This run uses the ASAP7 PDK with modified .lib files. The gates' delay, capacitance and power values were changed, so the results differ from those of the original ASAP7. The other PDK files (.lef, .gds, wire RC) are unchanged.

File: config.mk
export PLATFORM = asap7
export DESIGN_NAME = load_store_unit
export DESIGN_NICKNAME = d
export VERILOG_FILES = /design/src/rtl/cpu_pkg.sv /design/src/rtl/load_store_unit.sv
export SDC_FILE = /design/constraint.sdc
export NUM_CORES = 1
export LEC_CHECK = 0
export ABC_AREA = 1
export BUFFER_PORTS_ARGS = -buffer_cell BUFx2_ASAP7_75t_R
export CORE_MARGIN = 2.5
export CORE_UTILIZATION = 35
export CORNER = TC
export DETAILED_ROUTE_END_ITERATION = 8
export RECOVER_POWER = 50
export SLEW_MARGIN = 15
export SYNTH_ARGS = -nofsm -noshare
export SYNTH_HDL_FRONTEND = slang
export SYNTH_SLANG_ARGS = --single-unit
export TC_NLDM_LIB_FILES = /design/modified/asap7sc7p5t_AO_RVT_TT_nldm_211120.lib /design/modified/asap7sc7p5t_INVBUF_RVT_TT_nldm_220122.lib /design/modified/asap7sc7p5t_OA_RVT_TT_nldm_211120.lib /design/modified/asap7sc7p5t_SIMPLE_RVT_TT_nldm_211120.lib /design/modified/asap7sc7p5t_SEQ_RVT_TT_nldm_220123.lib
File: constraint.sdc
# times in ps, capacitances in fF
create_clock -name clk -period 295 [get_ports clk]
set_clock_uncertainty 20 [all_clocks]
set_input_delay 44.25 -clock clk [delete_from_list [all_inputs] [get_ports clk]]
set_output_delay 44.25 -clock clk [all_outputs]
set_load 5 [all_outputs]
File: src/rtl/cpu_pkg.sv
// Shared CPU-side definitions: data-memory command encoding and LSU state type.
package cpu_pkg;

  localparam logic MEM_CMD_READ  = 1'b0;
  localparam logic MEM_CMD_WRITE = 1'b1;

  typedef enum logic [1:0] {
    IDLE  = 2'd0,
    ISSUE = 2'd1,
    WAIT  = 2'd2,
    RESP  = 2'd3
  } lsu_state_t;

endpackage

File: src/rtl/load_store_unit.sv
// Load/store unit: sequences one request at a time onto the single-port data
// memory and returns load data over a valid/ready response channel.
module load_store_unit
  import cpu_pkg::*;
#(
  parameter int unsigned AW     = 8,
  parameter int unsigned DW     = 8,
  parameter int unsigned DEPTH  = 4,
  parameter int unsigned RD_LAT = 1
) (
  input  logic          clk,
  input  logic          rst_n,
  input  logic          req_valid,
  output logic          req_ready,
  input  logic          req_we,
  input  logic [AW-1:0] req_addr,
  input  logic [DW-1:0] req_wdata,
  output logic          rsp_valid,
  input  logic          rsp_ready,
  output logic [DW-1:0] rsp_rdata,
  output logic          rsp_err,
  output logic          mem_cmd,
  output logic [AW-1:0] mem_addr,
  output logic [DW-1:0] mem_wdata,
  output logic          mem_wdata_oe,
  input  logic [DW-1:0] mem_rdata,
  output logic          busy
);

  // Counter wide enough to hold RD_LAT (at least one bit).
  localparam int unsigned CW = (RD_LAT < 2) ? 1 : $clog2(RD_LAT + 1);

  lsu_state_t    state_q, state_d;
  logic          we_q, we_d;
  logic          oor_q, oor_d;
  logic [CW-1:0] cnt_q, cnt_d;

  logic          req_ready_d;
  logic          rsp_valid_d;
  logic [DW-1:0] rsp_rdata_d;
  logic          rsp_err_d;
  logic          mem_cmd_d;
  logic [AW-1:0] mem_addr_d;
  logic [DW-1:0] mem_wdata_d;
  logic          mem_wdata_oe_d;
  logic          busy_d;

  logic          req_oor_c;

  // Request address falls outside the implemented memory words.
  assign req_oor_c = (32'(req_addr) >= DEPTH);

  // Next-state and next-output logic; the output registers load these values.
  always_comb begin
    state_d        = state_q;
    we_d           = we_q;
    oor_d          = oor_q;
    cnt_d          = cnt_q;
    req_ready_d    = req_ready;
    rsp_valid_d    = rsp_valid;
    rsp_rdata_d    = rsp_rdata;
    rsp_err_d      = rsp_err;
    mem_cmd_d      = MEM_CMD_READ;
    mem_addr_d     = mem_addr;
    mem_wdata_d    = mem_wdata;
    mem_wdata_oe_d = 1'b0;

    case (state_q)
      IDLE: begin
        if (req_valid && req_ready) begin
          we_d        = req_we;
          oor_d       = req_oor_c;
          mem_addr_d  = req_addr;
          req_ready_d = 1'b0;
          state_d     = ISSUE;
          if (req_we) begin
            mem_wdata_d = req_wdata;
            // Out-of-range stores are dropped: the bus stays in read mode.
            if (!req_oor_c) begin
              mem_cmd_d      = MEM_CMD_WRITE;
              mem_wdata_oe_d = 1'b1;
            end
          end
        end
      end
      ISSUE: begin
        if (we_q) begin
          // Stores are posted; the memory wrote at the edge closing ISSUE.
          req_ready_d = 1'b1;
          state_d     = IDLE;
        end else begin
          cnt_d   = CW'(RD_LAT);
          state_d = WAIT;
        end
      end
      WAIT: begin
        if (cnt_q == CW'(1)) begin
          rsp_rdata_d = oor_q ? '0 : mem_rdata;
          rsp_err_d   = oor_q;
          rsp_valid_d = 1'b1;
          state_d     = RESP;
        end else begin
          cnt_d = cnt_q - CW'(1);
        end
      end
      RESP: begin
        if (rsp_ready) begin
          rsp_valid_d = 1'b0;
          req_ready_d = 1'b1;
          state_d     = IDLE;
        end
      end
      default: begin
        req_ready_d = 1'b1;
        rsp_valid_d = 1'b0;
        state_d     = IDLE;
      end
    endcase

    busy_d = (state_d != IDLE);
  end

  // State and registered outputs with synchronous active-low reset.
  always_ff @(posedge clk) begin
    if (!rst_n) begin
      state_q      <= IDLE;
      we_q         <= 1'b0;
      oor_q        <= 1'b0;
      cnt_q        <= '0;
      req_ready    <= 1'b1;
      rsp_valid    <= 1'b0;
      rsp_rdata    <= '0;
      rsp_err      <= 1'b0;
      mem_cmd      <= MEM_CMD_READ;
      mem_addr     <= '0;
      mem_wdata    <= '0;
      mem_wdata_oe <= 1'b0;
      busy         <= 1'b0;
    end else begin
      state_q      <= state_d;
      we_q         <= we_d;
      oor_q        <= oor_d;
      cnt_q        <= cnt_d;
      req_ready    <= req_ready_d;
      rsp_valid    <= rsp_valid_d;
      rsp_rdata    <= rsp_rdata_d;
      rsp_err      <= rsp_err_d;
      mem_cmd      <= mem_cmd_d;
      mem_addr     <= mem_addr_d;
      mem_wdata    <= mem_wdata_d;
      mem_wdata_oe <= mem_wdata_oe_d;
      busy         <= busy_d;
    end
  end

endmodule
File: asap7_excerpts/config.mk
# Some lines of asap7/config.mk
# A value set with ?= is a default, which the design's own settings replace.
export DONT_USE_CELLS          = *x1p*_ASAP7* *xp*_ASAP7*
export DONT_USE_CELLS          += SDF* ICG*
export IO_PLACER_H             ?= M4
export IO_PLACER_V             ?= M5
export PLACE_DENSITY ?= 0.60
export MIN_ROUTING_LAYER       ?= M2
export MIN_CLK_ROUTING_LAYER   ?= M4
export MAX_ROUTING_LAYER       ?= M7
File: asap7_excerpts/tech.lef
# Some lines of asap7/lef/asap7_tech_1x_201209.lef
LAYER M2
  TYPE ROUTING ;
  DIRECTION HORIZONTAL ;
  WIDTH 0.018 ;
  PITCH 0.045 0.036 ;
END M2
LAYER M3
  TYPE ROUTING ;
  DIRECTION VERTICAL ;
  PITCH 0.036 ;
  WIDTH 0.018 ;
END M3
LAYER M4
  TYPE ROUTING ;
  DIRECTION HORIZONTAL ;
  PITCH 0.048 ;
  WIDTH 0.024 ;
END M4
LAYER M5
  TYPE ROUTING ;
  DIRECTION VERTICAL ;
  PITCH 0.048 ;
  WIDTH 0.024 ;
END M5
LAYER M6
  TYPE ROUTING ;
  DIRECTION HORIZONTAL ;
  PITCH 0.064 ;
  WIDTH 0.032 ;
END M6
LAYER M7
  TYPE ROUTING ;
  DIRECTION VERTICAL ;
  PITCH 0.064 ;
  WIDTH 0.032 ;
  TYPE ROUTING ;
  DIRECTION VERTICAL ;
END M7
# Some lines of asap7/lef/asap7sc7p5t_28_R_1x_220121a.lef
SITE asap7sc7p5t
  CLASS CORE ;
  SIZE 0.054 BY 0.270 ;
END asap7sc7p5t
File: asap7_excerpts/setRC.tcl
# Some lines of asap7/setRC.tcl
# Resistance in kohm and capacitance in fF, per um of wire. Final timing uses extracted values instead.
set_layer_rc -layer M2 -resistance 4.62311E-02 -capacitance 1.84542E-01
set_layer_rc -layer M3 -resistance 3.63251E-02 -capacitance 1.53955E-01
set_layer_rc -layer M4 -resistance 2.03083E-02 -capacitance 1.89434E-01
set_layer_rc -layer M5 -resistance 1.93005E-02 -capacitance 1.71593E-01
set_layer_rc -layer M6 -resistance 1.18619E-02 -capacitance 1.76146E-01
set_layer_rc -layer M7 -resistance 1.25311E-02 -capacitance 1.47030E-01
set_wire_rc -signal -resistance 3.23151E-02 -capacitance 1.73323E-01
set_wire_rc -clock -resistance 5.13971E-02 -capacitance 1.44549E-01
File: asap7_excerpts/modified/cells.lib
/* Modified .lib (not the original ASAP7 values) */
/* Excerpt of the modified library that the flow read. Cells: for some kinds of gate, the type with
   the most instances after synthesis of the first run. Some cells of the worst setup path after
   layout of the first run are included. Delay tables are given for some arcs of that path, cut to
   the rows and columns near its slews and loads. The other tables are samples, cut to their first
   index points. All files have the units and conditions of the first. Everything else is left out.
   */
/* /design/modified/asap7sc7p5t_AO_RVT_TT_nldm_211120.lib (modified) */
library (asap7sc7p5t_AO_RVT_TT_nldm_211120) {
  delay_model : table_lookup;
  capacitive_load_unit (1,ff);
  leakage_power_unit : "1pW";
  time_unit : "1ps";
  voltage_unit : "1V";
  nom_voltage : 0.7;
  lu_table_template (delay_template_7x7_x1) {
    variable_1 : input_net_transition;
    variable_2 : total_output_net_capacitance;
  }
  power_lut_template (power_template_7x7_x1) {
    variable_1 : input_transition_time;
    variable_2 : total_output_net_capacitance;
  }
  cell (AOI211x1_ASAP7_75t_R) {
    area : 0.17496;
    leakage_power () {
      value : 187.826;
    }
    pin (Y) {
      direction : output;
      function : "(!A1 * !B * !C) + (!A2 * !B * !C)";
      timing () {
        related_pin : "A1";
        timing_sense : negative_unate;
        timing_type : combinational;
        cell_rise (delay_template_7x7_x1) {
          index_1 ("20, 40");
          index_2 ("0.72, 1.44");
          values ( \
            "17.2581, 21.6444", \
            "20.4258, 25.3422" \
          );
        }
      }
      internal_power () {
        related_pin : "C";
        when : "(!A1 * !A2 * !B)";
        rise_power (power_template_7x7_x1) {
          index_1 ("5, 10, 20");
          index_2 ("0.72, 1.44");
          values ( \
            "0.307448, 0.311484", \
            "0.299929, 0.303823", \
            "0.293706, 0.297905" \
          );
        }
      }
    }
    pin (A1) {
      direction : input;
      capacitance : 0.796711;
    }
    pin (A2) {
      direction : input;
      capacitance : 0.877906;
    }
    pin (B) {
      direction : input;
      capacitance : 0.854252;
    }
    pin (C) {
      direction : input;
      capacitance : 0.935264;
    }
  }
}
/* /design/modified/asap7sc7p5t_INVBUF_RVT_TT_nldm_220122.lib (modified) */
library (asap7sc7p5t_INVBUF_RVT_TT_nldm_211120) {
  lu_table_template (delay_template_7x7_x1) {
    variable_1 : input_net_transition;
    variable_2 : total_output_net_capacitance;
  }
  cell (BUFx12f_ASAP7_75t_R) {
    area : 0.26244;
    pin (Y) {
      direction : output;
      function : "A";
      timing () {
        related_pin : "A";
        timing_sense : positive_unate;
        timing_type : combinational;
        cell_fall (delay_template_7x7_x1) {
          index_1 ("20, 40");
          index_2 ("5.76, 11.52, 23.04");
          values ( \
            "31.7851, 35.2516, 41.0281", \
            "40.5555, 44.1366, 50.0728" \
          );
        }
      }
    }
    pin (A) {
      direction : input;
      capacitance : 2.64745;
    }
  }
  cell (BUFx2_ASAP7_75t_R) {
    area : 0.0729;
    leakage_power () {
      value : 371.079;
    }
    pin (Y) {
      direction : output;
      function : "A";
    }
    pin (A) {
      direction : input;
      capacitance : 0.603735;
    }
  }
  cell (INVx1_ASAP7_75t_R) {
    area : 0.04374;
    leakage_power () {
      value : 90.5511;
    }
    pin (Y) {
      direction : output;
      function : "!A";
      timing () {
        related_pin : "A";
        timing_sense : negative_unate;
        timing_type : combinational;
        cell_rise (delay_template_7x7_x1) {
          index_1 ("5, 10");
          index_2 ("0.72, 1.44, 2.88");
          values ( \
            "7.04529, 10.0381, 15.887", \
            "8.87335, 11.8482, 17.6592" \
          );
        }
      }
    }
    pin (A) {
      direction : input;
      capacitance : 0.582732;
    }
  }
}
/* /design/modified/asap7sc7p5t_SIMPLE_RVT_TT_nldm_211120.lib (modified) */
library (asap7sc7p5t_SIMPLE_RVT_TT_nldm_211120) {
  lu_table_template (delay_template_7x7_x1) {
    variable_1 : input_net_transition;
    variable_2 : total_output_net_capacitance;
  }
  power_lut_template (power_template_7x7_x1) {
    variable_1 : input_transition_time;
    variable_2 : total_output_net_capacitance;
  }
  cell (AND2x2_ASAP7_75t_R) {
    area : 0.08748;
    leakage_power () {
      value : 392.439;
    }
    pin (Y) {
      direction : output;
      function : "(A * B)";
      timing () {
        related_pin : "A";
        timing_sense : positive_unate;
        timing_type : combinational;
        cell_rise (delay_template_7x7_x1) {
          index_1 ("5, 10");
          index_2 ("1.44, 2.88, 5.76");
          values ( \
            "23.7421, 28.1202, 35.7266", \
            "25.2221, 29.5869, 37.2226" \
          );
        }
      }
    }
    pin (A) {
      direction : input;
      capacitance : 0.439827;
    }
    pin (B) {
      direction : input;
      capacitance : 0.478953;
    }
  }
  cell (NAND2x1_ASAP7_75t_R) {
    area : 0.08748;
    leakage_power () {
      value : 143.24;
    }
    pin (Y) {
      direction : output;
      function : "(!A) + (!B)";
      timing () {
        related_pin : "A";
        timing_sense : negative_unate;
        timing_type : combinational;
        cell_rise (delay_template_7x7_x1) {
          index_1 ("40, 80");
          index_2 ("2.88, 5.76");
          values ( \
            "42.4317, 57.7125", \
            "58.0168, 77.0179" \
          );
        }
      }
    }
    pin (A) {
      direction : input;
      capacitance : 0.960478;
    }
    pin (B) {
      direction : input;
      capacitance : 0.960621;
    }
  }
  cell (NOR2x1_ASAP7_75t_R) {
    area : 0.08748;
    leakage_power () {
      value : 159.202;
    }
    pin (Y) {
      direction : output;
      function : "(!A * !B)";
      internal_power () {
        related_pin : "B";
        rise_power (power_template_7x7_x1) {
          index_1 ("5, 10");
          index_2 ("0.72, 1.44, 2.88");
          values ( \
            "0.271416, 0.276736, 0.280558", \
            "0.262811, 0.270996, 0.273267" \
          );
        }
      }
    }
    pin (A) {
      direction : input;
      capacitance : 0.871183;
    }
    pin (B) {
      direction : input;
      capacitance : 0.884947;
    }
  }
  cell (NOR2x2_ASAP7_75t_R) {
    area : 0.1458;
    pin (Y) {
      direction : output;
      function : "(!A * !B)";
      timing () {
        related_pin : "B";
        timing_sense : negative_unate;
        timing_type : combinational;
        cell_fall (delay_template_7x7_x1) {
          index_1 ("40, 80, 160");
          index_2 ("2.88, 5.76");
          values ( \
            "24.4795, 32.6651", \
            "32.4189, 43.7519", \
            "43.4642, 58.8924" \
          );
        }
      }
    }
    pin (A) {
      direction : input;
      capacitance : 1.67979;
    }
    pin (B) {
      direction : input;
      capacitance : 1.78422;
    }
  }
}
/* /design/modified/asap7sc7p5t_SEQ_RVT_TT_nldm_220123.lib (modified) */
library (asap7sc7p5t_SEQ_RVT_TT_nldm_220123) {
  lu_table_template (delay_template_7x7) {
    variable_1 : input_net_transition;
    variable_2 : total_output_net_capacitance;
  }
  power_lut_template (passive_power_template_7x1) {
    variable_1 : input_transition_time;
  }
  cell (DFFHQNx1_ASAP7_75t_R) {
    area : 0.2916;
    leakage_power () {
      value : 562.856;
    }
    pin (QN) {
      direction : output;
      function : "IQN";
    }
    pin (CLK) {
      direction : input;
      capacitance : 0.417768;
      internal_power () {
        when : "(!D * !QN)";
        fall_power (passive_power_template_7x1) {
          index_1 ("5, 10, 20");
          values ( \
            "0.573837, 0.570405, 0.564506" \
          );
        }
      }
    }
    pin (D) {
      direction : input;
      capacitance : 0.491763;
    }
    ff (IQN,IQNN) {
      clocked_on : "CLK";
      next_state : "!D";
    }
  }
  cell (DFFHQNx2_ASAP7_75t_R) {
    area : 0.30618;
    pin (QN) {
      direction : output;
      function : "IQN";
      timing () {
        related_pin : "CLK";
        timing_sense : non_unate;
        timing_type : rising_edge;
        cell_fall (delay_template_7x7) {
          index_1 ("40, 80");
          index_2 ("2.88, 5.76, 11.52");
          values ( \
            "84.0301, 94.7427, 110.398", \
            "92.9398, 103.653, 119.314" \
          );
        }
      }
    }
    pin (CLK) {
      direction : input;
      capacitance : 0.417876;
    }
    pin (D) {
      direction : input;
      capacitance : 0.491946;
    }
    ff (IQN,IQNN) {
      clocked_on : "CLK";
      next_state : "!D";
    }
  }
}
The following results are with the modified .lib, not the original.
; Yosys cells after proc, flatten, opt, wreduce, memory -nomap -nowiden
; Cells that the tools add are included.
[classes]
add_sub_neg = 1
order_cmp = 1
n_eq_ne = 8
mux = 17
reduce_logical = 13
[op_table]
columns = op, n
row1 = "!= test 2 bit, second input constant", 5
row2 = "greater-or-equal comparator 8 x 3 -> 1 bit, second input constant", 1
row3 = two-way mux 1 bit, 8
row4 = two-way mux 2 bit, 4
row5 = two-way mux 8 bit, 1
row6 = one-hot mux 2 bit (4 select lines), 1
row7 = AND reduction 4 bit, 2
row8 = AND reduction 2 bit, 3
row9 = AND reduction 3 bit, 2
row10 = nonzero test 2 bit, 3
row11 = "== test 2 bit, second input constant", 2
row12 = one-hot mux 1 bit (2 select lines), 2
row13 = one-hot mux 1 bit (3 select lines), 1
row14 = nonzero test 3 bit, 1
row15 = "== test 2 x 1 -> 1 bit, second input constant", 1
row16 = logical NOT 2 bit, 1
row17 = logical AND 1 bit, 1
row18 = "subtractor 1 bit, second input constant", 1
[totals]
register_bits = 34
in_bits = 29

; Depth between registers and ports, before layout
; Gate-level depths: netlist of the first run.
[logic_depth]
word_depth = 4
depth_mapped = 7
depth_no_buf = 6

; Worst setup path before layout of the first run
; Ideal clock, no wire load.
[synth_timing]
kind = register to register
startpoint = register state_q[0]
endpoint = register oor_q
setup_time_ps = 23.8
arrival_ps = 259.5
t_required_ps = 251.2
slack_ps = -8.3
stages_incl_launch_ff = 7
path_buffers = 1
period_less_slack_ps = 303.3
path_cell_list = DFFHQNx1 INVx5 NOR2x2 NAND2x2 BUFx6f NOR2x1 NOR2x2
[synth_via]
elab_chain_cells = 2
[synth_rtl]
columns = item, line
row1 = "start, declared", load_store_unit.sv:33  ; lsu_state_t state_q, state_d;
row2 = "start signal, assigned", load_store_unit.sv:140  ; state_q <= state_d;
row3 = logical NOT 2 bit, load_store_unit.sv:68  ; case (state_q)
row4 = AND reduction 2 bit (no source line), -
row5 = "end signal, assigned", load_store_unit.sv:142  ; oor_q <= oor_d;
row6 = "end, declared", load_store_unit.sv:35  ; logic oor_q, oor_d;
; No other way between the ends.
; A chain may end at the register's enable or synchronous reset.

; Final worst setup path of the first run
[layout_timing]
startpoint = register state_q[0]
endpoint = register rsp_rdata[0]
[layout_via]
elab_chain_cells = 2
[layout_rtl]
columns = item, line
row1 = == test 2 bit, load_store_unit.sv:68
row2 = AND reduction 2 bit (no source line), -
row3 = "end signal, assigned", load_store_unit.sv:146  ; rsp_rdata <= rsp_rdata_d;
row4 = "end, declared", load_store_unit.sv:20  ; output logic [DW-1:0] rsp_rdata,
; No other way between the ends.

; Use of the excerpt's cells after synthesis of the first run
[synth_cells_by_type]
columns = cell_type, n, area_um2
row1 = INVx1, 40, 1.750
row2 = DFFHQNx1, 34, 9.914
row3 = NOR2x1, 25, 2.187
row4 = NAND2x1, 20, 1.750
row5 = AOI211x1, 18, 3.149
row6 = BUFx2, 5, 0.364
row7 = NOR2x2, 3, 0.437
row8 = AND2x2, 2, 0.175
row9 = other types (11), 39, 5.715
row10 = all cells, 186, 25.442

; Cell delays on the worst setup path of the routed design of the first run
; Extracted parasitics: loads include the wires, and delays are computed at the effective capacitance, not at the whole load.
[layout_launch]
kind = register to register
launch_clock_arrival_ps = 77.1
[layout_arcs]
columns = cell_type, arc, edge_in_out, input_wire_delay_ps, in_slew_ps, fanout, output_load_fF, cell_delay_ps
row1 = DFFHQNx2, CLK -> QN, rise -> fall, 0.0, 41.7, 5, 6.86, 98.0
row2 = NAND2x1, A -> Y, fall -> rise, 0.3, 51.5, 2, 3.07, 47.9
row3 = NOR2x2, B -> Y, rise -> fall, 0.2, 54.9, 4, 5.23, 34.8
row4 = BUFx12f, A -> Y, fall -> fall, 0.4, 39.4, 16, 15.22, 44.5
row5 = AOI211x1, A1 -> Y, fall -> rise, 3.6, 26.7, 1, 0.56, 17.3
[layout_path_end]
arrival_ps = 324.3
t_required_ps = 336.3
slack_ps = 11.9

The following results are with the modified .lib, not the original.
==> flow_metrics.py, run 1 <==
metrics = {
    "placed_design": {
        "gp_congestion": 0.525,
        "place_inst": 303,
        "io_buffers": 58,
        "hpwl_microns": 421,
    },
    "worst_setup_path": {
        "cp_slowest_cell": "DFFHQNx2",
        "startpoint": "state_q[0]",
        "cp-end-kind": "flop",
        "crit_chain": "NAND2x1 > NOR2x2 > BUFx12f > AOI211x1",
        "crit_required_ps": 336,
        "arrival_ps": 324,
        "critical_path.max_stage_delay_ps": 98,
        "reg2reg_depth": 4,
        "reg2reg_to": "rsp_rdata[0]",
        "crit_fanout": 16,
        "r2r_start": "state_q[0]",
        "crit_end": "rsp_rdata[0]",
        "path_class": "reg2reg",
        "rrSetupSlack_ps": 12,
        "crit_path_start_kind": "flop",
    },
    "timing": {
        "clock.fmax_ghz": 3.53,
        "setup_tns_ps": 0,
        "slew_headroom": 0.598,
        "worst_pin_slew_ps": 129,
        "rsz0062_at_grt": "false",
        "hold_ws_ps": 2.08,
        "drv_slew": 0,
        "hold_viol": 0,
        "fin_crit_sh": 0.960,
        "setup_violations": 0,
        "fin_crit_ps": 283,
    },
    "cells_and_area": {
        "fin_nets": 329,
        "fill_cells": 403,
        "fin_cells": 361,
        "area_delta_synth_final_pct": 41.3,
        "layout-drive-gt1-share": 0.475,
        "fin_util": 0.524,
        "n_antenna_cell": 0,
    },
    "grt": {
        "grt_max_degree": 17,
        "grt_pass1_wl_microns": 909,
        "grt_usage": 0.0391,
        "overflow": 0,
        "grt_pass1_vias": 1866,
    },
    "logic_synthesis": {
        "yosys_warnings": 1,
        "seq_area_frac_synth": 0.390,
        "syn_nets": 215,
        "synthCells": 186,
        "ys.flop_type": "DFFHQNx1",
        "async_flop_share": 0,
        "avgSynthCellArea_sq_um": 0.137,
        "ys_types": 19,
        "yosys_register_bits": 34,
        "syn_area_sq_um": 25.4,
    },
    "floorplan": {
        "die-width_microns": 13.5,
        "rows": 30,
        "dieArea_sq_um": 183,
        "die_y_microns": 13.5,
        "start_util": 0.370,
        "ios": 59,
        "core_sq_um": 68.7,
    },
    "detailed_routing": {
        "wl_m4_microns": 63,
        "viasPerCell": 5.11,
        "first_pass_iters": 2,
        "wl_per_cell_microns": 1.56,
        "dr.first_iter.drc_count": 21,
        "vias": 1846,
        "wl_m2_microns": 205,
        "m3_length_microns": 248,
        "drt-total-wl_microns": 564,
        "route.detailed.drc": 0,
        "ant_nets": 0,
        "top_layer": "M5",
    },
    "pwr": {
        "leakage_nw": 69.7,
        "powerDensity_nw_per_um2": 9800,
        "vdd_ir_drop_max_v": 0.00188,
    },
    "job": {
        "drv_cap": 0,
    },
    "clock_tree": {
        "insertion_delay_ps": 78,
        "clockBufferDepth": 2,
        "cts_sinks": 34,
        "cts_tree": "done",
        "ctsRootBufferMaster": "BUFx2",
        "numCtsBuffers": 5,
        "clk_pin_slew_ps": 43,
        "h-tree-depth": 2,
    },
    "hold_path": {
        "min-delay-path-class": "in2reg",
    },
    "run_status": {
        "status": "finished clean",
    },
}
-- layer usage --
metal | up-vias | global-route usage
M2 | 913 | 0.0729
M6 | 0 | 0
M4 | 40 | 0.0287
M3 | 80 | 0.0711
M1 | 813 | -
M7 | - | 0
M5 | 0 | 0.0205
-- stage by stage --
step	area (sq um)	total power, W	setup slack (ps)
after detailed placement	31.4	0.000262	-7.24
after floorplan	25.5	0.000238	0.644
after global placement	31.4	0.000262	-3.94
after global routing	36.0	0.000364	4.37
final	36.0	0.000352	11.9
after CTS	35.9	0.000355	12.5
-- synth_stat cells, types with 2 or more instances --
cell,instances,area share
INVx1,40,0.069
DFFHQNx1,34,0.39
NOR2x1,25,0.086
NAND2x1,20,0.069
AOI211x1,18,0.12
AOI21x1,18,0.083
AO31x2,8,0.073
BUFx2,5,0.014
BUFx6f,3,0.017
NOR2x2,3,0.017
AND2x2,2,0.0069
AO21x1,2,0.0069
NOR3x1,2,0.013
-- critical path, delay by kind of cell (launching register included) --
family	cells	cell delay (ps)
flops	1	98
compound gates	1	17
simple gates	2	83
buf+inv	1	45
-- final cells by class --
type / count / area, sq um / area share
clock buffer: 8 / 0.714 / 0.0199
tap: 60 / 1.75 / 0.0487
timing repair buffer: 116 / 8.82 / 0.245
sequential: 34 / 9.93 / 0.276
inverter: 41 / 1.87 / 0.0519
multi-input combinational: 102 / 12.9 / 0.358
-- repair_timing --
action | CTS | global route
endpoints found under the setup margin | 10 | 2
gates resized for setup | 1 | 1
endpoints found under the hold margin | 30 | 0
setup buffers | 1 | 0
gates cloned | 1 | 0
pin swaps | 1 | 0
hold buffers | 48 | 0
-- cell usage in the layout (no fill, tap or decap) --
cell type / instances
NOR3x1: 2
BUFx3: 7
BUFx12f: 1
NAND2x1: 20
INVx1: 39
BUFx6f: 1
DFFHQNx2: 1
BUFx5: 3
AO31x2: 8
NAND2x2: 2
AND2x2: 2
AOI21x1: 18
DFFHQNx1: 33
AO21x1: 2
NOR2x1: 24
NAND3x1: 1
NOR2x2: 4
INVx2: 1
BUFx2: 112
AOI221x1: 1
INVx5: 1
AOI211x1: 18
-- worst min-delay path by stage --
stage,startpoint,end,slack (ps),cells past startpoint
after CTS,req_wdata[2],mem_wdata[2],0.2,4
final,req_addr[2],mem_addr[2],2,4
after detailed placement,rsp_err,rsp_err,40,1
after global routing,req_wdata[0],mem_wdata[0],0.1,4
after global placement,rsp_err,rsp_err,39,1
after floorplan,req_addr[0],mem_addr[0],34,2
-- state kept, by name, indices dropped and copies added (netlist names) --
name and cells:
we_q 1, mem_addr 8, req_ready 1, mem_wdata_oe 1, oor_q 1, rsp_rdata 8, mem_wdata 8, cnt_q 1
busy 1, rsp_err 1, state_q 2, rsp_valid 1
-- where the power goes --
group          internal, W   total, W  switching [W]
clock            0.0000418  0.0000838      0.0000421
combinational    0.0000478   0.000107      0.0000595
sequential        0.000152   0.000161     0.00000926
total             0.000241   0.000352       0.000111
-- logic make-up after synthesis --
group,Yosys count,share of synthesized area
buffers and inverters,51,0.112
AOI/OAI and AO/OA,47,0.295
and+or+nand+nor,54,0.203
DFF,34,0.390
(Power assumes the default switching activity.)
==> inputs of run 2 (changes only) <==
--- a/config.mk
+++ b/config.mk
@@ -5,7 +5,6 @@
 export SDC_FILE = /design/constraint.sdc
 export NUM_CORES = 1
 export LEC_CHECK = 0
-export ABC_AREA = 1
 export BUFFER_PORTS_ARGS = -buffer_cell BUFx2_ASAP7_75t_R
 export CORE_MARGIN = 2.5
 export CORE_UTILIZATION = 35
The following results are with the modified .lib, not the original.
==> run 2 against run 1 <==
Non-clock buffer count decreased by 37. First-iteration DRC count increased by 130%. Worst hold slack improved by 0.53 ps. Maximum frequency decreased by 0.80%. Sequential cell count unchanged. Largest cell class is now sequential cells. Largest power group unchanged.
==> flow_metrics.py, run 2 <==
metrics = {
    "worst_setup_path": {
        "crit_path_start_kind": "flop",
        "crit_buf_inv": 0,
        "r2r_start": "state_q[1]",
        "worst-path-stages": 3,
        "rrSetupSlack_ps": 10,
        "crit_fanout": 9,
        "cp_slowest_cell": "DFFHQNx2",
        "path_delay_family": "simple AND/OR/NAND/NOR gates",
        "critical_path.max_stage_delay_ps": 96,
        "path_class": "reg2reg",
        "crit_required_ps": 353,
        "reg2reg_to": "mem_wdata[2]",
        "crit_chain": "NAND2x2 > OR5x1 > OA211x2",
        "arrival_ps": 343,
        "reg2reg_depth": 3,
        "cp-end-kind": "flop",
    },
    "pwr": {
        "powerDensity_nw_per_um2": 12200,
        "leakage_nw": 62.3,
        "vdd_ir_drop_max_v": 0.00263,
    },
    "detailed_routing": {
        "drt-total-wl_microns": 569,
        "first_pass_iters": 2,
        "wl_per_cell_microns": 1.87,
        "viasPerCell": 5.93,
        "vias": 1803,
        "wl_m4_microns": 97,
        "ant_nets": 0,
        "dr.first_iter.drc_count": 49,
        "m3_length_microns": 219,
        "wl_m2_microns": 214,
        "route.detailed.drc": 0,
    },
    "logic_synthesis": {
        "ys.flop_type": "DFFHQNx1",
        "seq_area_frac_synth": 0.408,
        "syn_nets": 216,
        "yosys_register_bits": 34,
        "avgSynthCellArea_sq_um": 0.130,
        "synth_top_area_frac": 0.408,
        "ys_types": 21,
        "async_flop_share": 0,
        "yosysTopAreaCell": "DFFHQNx1",
        "yosys_warnings": 1,
        "syn_area_sq_um": 24.3,
        "synthCells": 187,
        "synthTopCellsByArea": "DFFHQNx1, OA211x2, BUFx6f",
        "synth.most_common_cell": "INVx1",
        "synth_common_cells": "INVx1, DFFHQNx1, OA211x2, BUFx2, OA21x2",
    },
    "job": {
        "drv_cap": 0,
    },
    "grt": {
        "grt_pass1_vias": 1691,
        "grt_use_m2": 0.0768,
        "m3_usage": 0.0609,
        "grt_usage": 0.0384,
        "busiest_layer": "M2",
        "grt_pass1_wl_microns": 877,
        "use_m4": 0.0366,
        "overflow": 0,
        "grt_max_degree": 22,
    },
    "placed_design": {
        "hpwl_microns": 440,
        "io_buffers": 58,
        "placed_area_sq_um": 28.1,
        "gp_congestion": 0.514,
        "place_ws_ps": -22.8,
    },
    "clock_tree": {
        "cts_sinks": 34,
        "ctsRootBufferMaster": "BUFx2",
        "insertion_delay_ps": 79,
        "clockBufferDepth": 2,
        "numCtsBuffers": 5,
        "h-tree-depth": 2,
        "clk_pin_slew_ps": 42,
        "cts_tree": "done",
    },
    "timing": {
        "drv_slew": 0,
        "fin_crit_sh": 0.967,
        "clock.fmax_ghz": 3.50,
        "worst_pin_slew_ps": 83.9,
        "slew_headroom": 0.738,
        "hold_viol": 0,
        "rsz0062_at_grt": "false",
        "setup_violations": 0,
        "setup_slack_ps": 9.64,
        "fin_crit_ps": 285,
    },
    "floorplan": {
        "dieArea_sq_um": 178,
        "rows": 30,
        "ios": 59,
        "core_sq_um": 66.9,
        "start_util": 0.363,
        "die_y_microns": 13.3,
        "die-width_microns": 13.3,
    },
    "cells_and_area": {
        "area_delta_synth_final_pct": 23.4,
        "design_area_sq_um": 30.0,
        "final_cell_mix": "BUFx2, INVx1, DFFHQNx1",
        "fin_util": 0.448,
        "final_common_cell": "BUFx2",
        "fin_nets": 272,
        "reg_top3": "mem_addr: 8 flops, mem_wdata: 8 flops, rsp_rdata: 8 flops",
        "layout-drive-gt1-share": 0.541,
        "n_antenna_cell": 0,
        "fill_cells": 382,
    },
    "hold_path": {
        "min_from": "rsp_ready",
        "min-delay-path-class": "in2reg",
        "worstHoldEndpoint": "req_ready",
        "hold_depth": 4,
    },
    "run_status": {
        "status": "finished clean",
    },
}
-- run 2: cell count changes after synthesis, moves of 5 or more --
cell      previous run  this run
NOR2x1              25         1
OA211x2              0        20
NAND2x1             20         2
AOI211x1            18         1
OA21x2               0        15
BUFx2                5        17
OR4x1                0        11
AND4x1               0         9
AO31x2               8         0
AOI21x1             18        10
BUFx6f               3        11
OR5x1                0         8
INVx1               40        35
-- run 2: worst max-delay path by stage --
stage / end / slack (ps) / startpoint
3_5_place_dp: busy / -23 / state_q[1]
3_3_place_gp: busy / -21 / state_q[1]
6_report: mem_wdata[2] / 10 / state_q[1]
5_1_grt: busy / 2 / state_q[1]
4_1_cts: mem_wdata[2] / 3 / state_q[1]
2_1_floorplan: mem_addr[6] / -30 / state_q[1]
-- run 2: cell type report --
class | instances | area, sq um | area share
timing repair buffer | 79 | 6.08 | 0.203
clock buffer | 8 | 0.714 | 0.0238
tap | 60 | 1.75 | 0.0584
inverter | 35 | 1.56 | 0.0521
sequential | 34 | 9.94 | 0.332
multi-input combinational | 88 | 9.91 | 0.331
-- run 2: logic make-up (layout without fill, tap and decap cells) --
logic type,after synthesis,after routing,synth area share
flip-flops,34,34,0.408
AND/OR/NAND/NOR,37,38,0.160
buffers and inverters,66,122,0.191
AO/OA/AOI/OAI,50,50,0.241
-- run 2: power breakdown --
group	switching, W	internal [W]	total (W)	leakage [nW]
Sequential	0.00000836	0.000158	0.000167	18.8
Clock	0.0000425	0.0000418	0.0000843	2.18
Combinational	0.0000605	0.0000535	0.000114	41.3
-- run 2: metrics by stage --
| stage | hold slack (ps) | std cells | setup TNS, ps | power [W] |
|---|---|---|---|---|
| floorplan | 33.0 | 187 | -382 | 0.000275 |
| global placement | 51.9 | 282 | -240 | 0.000283 |
| detailed placement | 52.1 | 282 | -277 | 0.000283 |
| CTS | 1.70 | 304 | 0 | 0.000366 |
| global route | 0.191 | 304 | 0 | 0.000376 |
| finish | 2.61 | 304 | 0 | 0.000365 |
-- run 2: routing by layer --
layer | part of all wire | up-vias
M6 | 0 | 0
M5 | 0.065 | 0
M4 | 0.17 | 35
M7 | 0 | -
M2 | 0.38 | 912
M1 | - | 748
M3 | 0.38 | 108
-- run 2: tightest hold or removal path, delay by kind of cell --
kind	cells	cell delay [ps]
AO/OA/AOI/OAI	1	11
buffers and inverters	2	52
AND/OR/NAND/NOR	1	16
-- run 2: timing repair --
| item | CTS | global route |
|---|---|---|
| hold endpoints to repair | 12 | 0 |
| resized for setup | 4 | 2 |
| pin swaps | 1 | 1 |
| endpoints found under the setup margin | 20 | 8 |
| cloned | 1 | 0 |
| hold buffers | 12 | 0 |
| setup buffers | 1 | 0 |
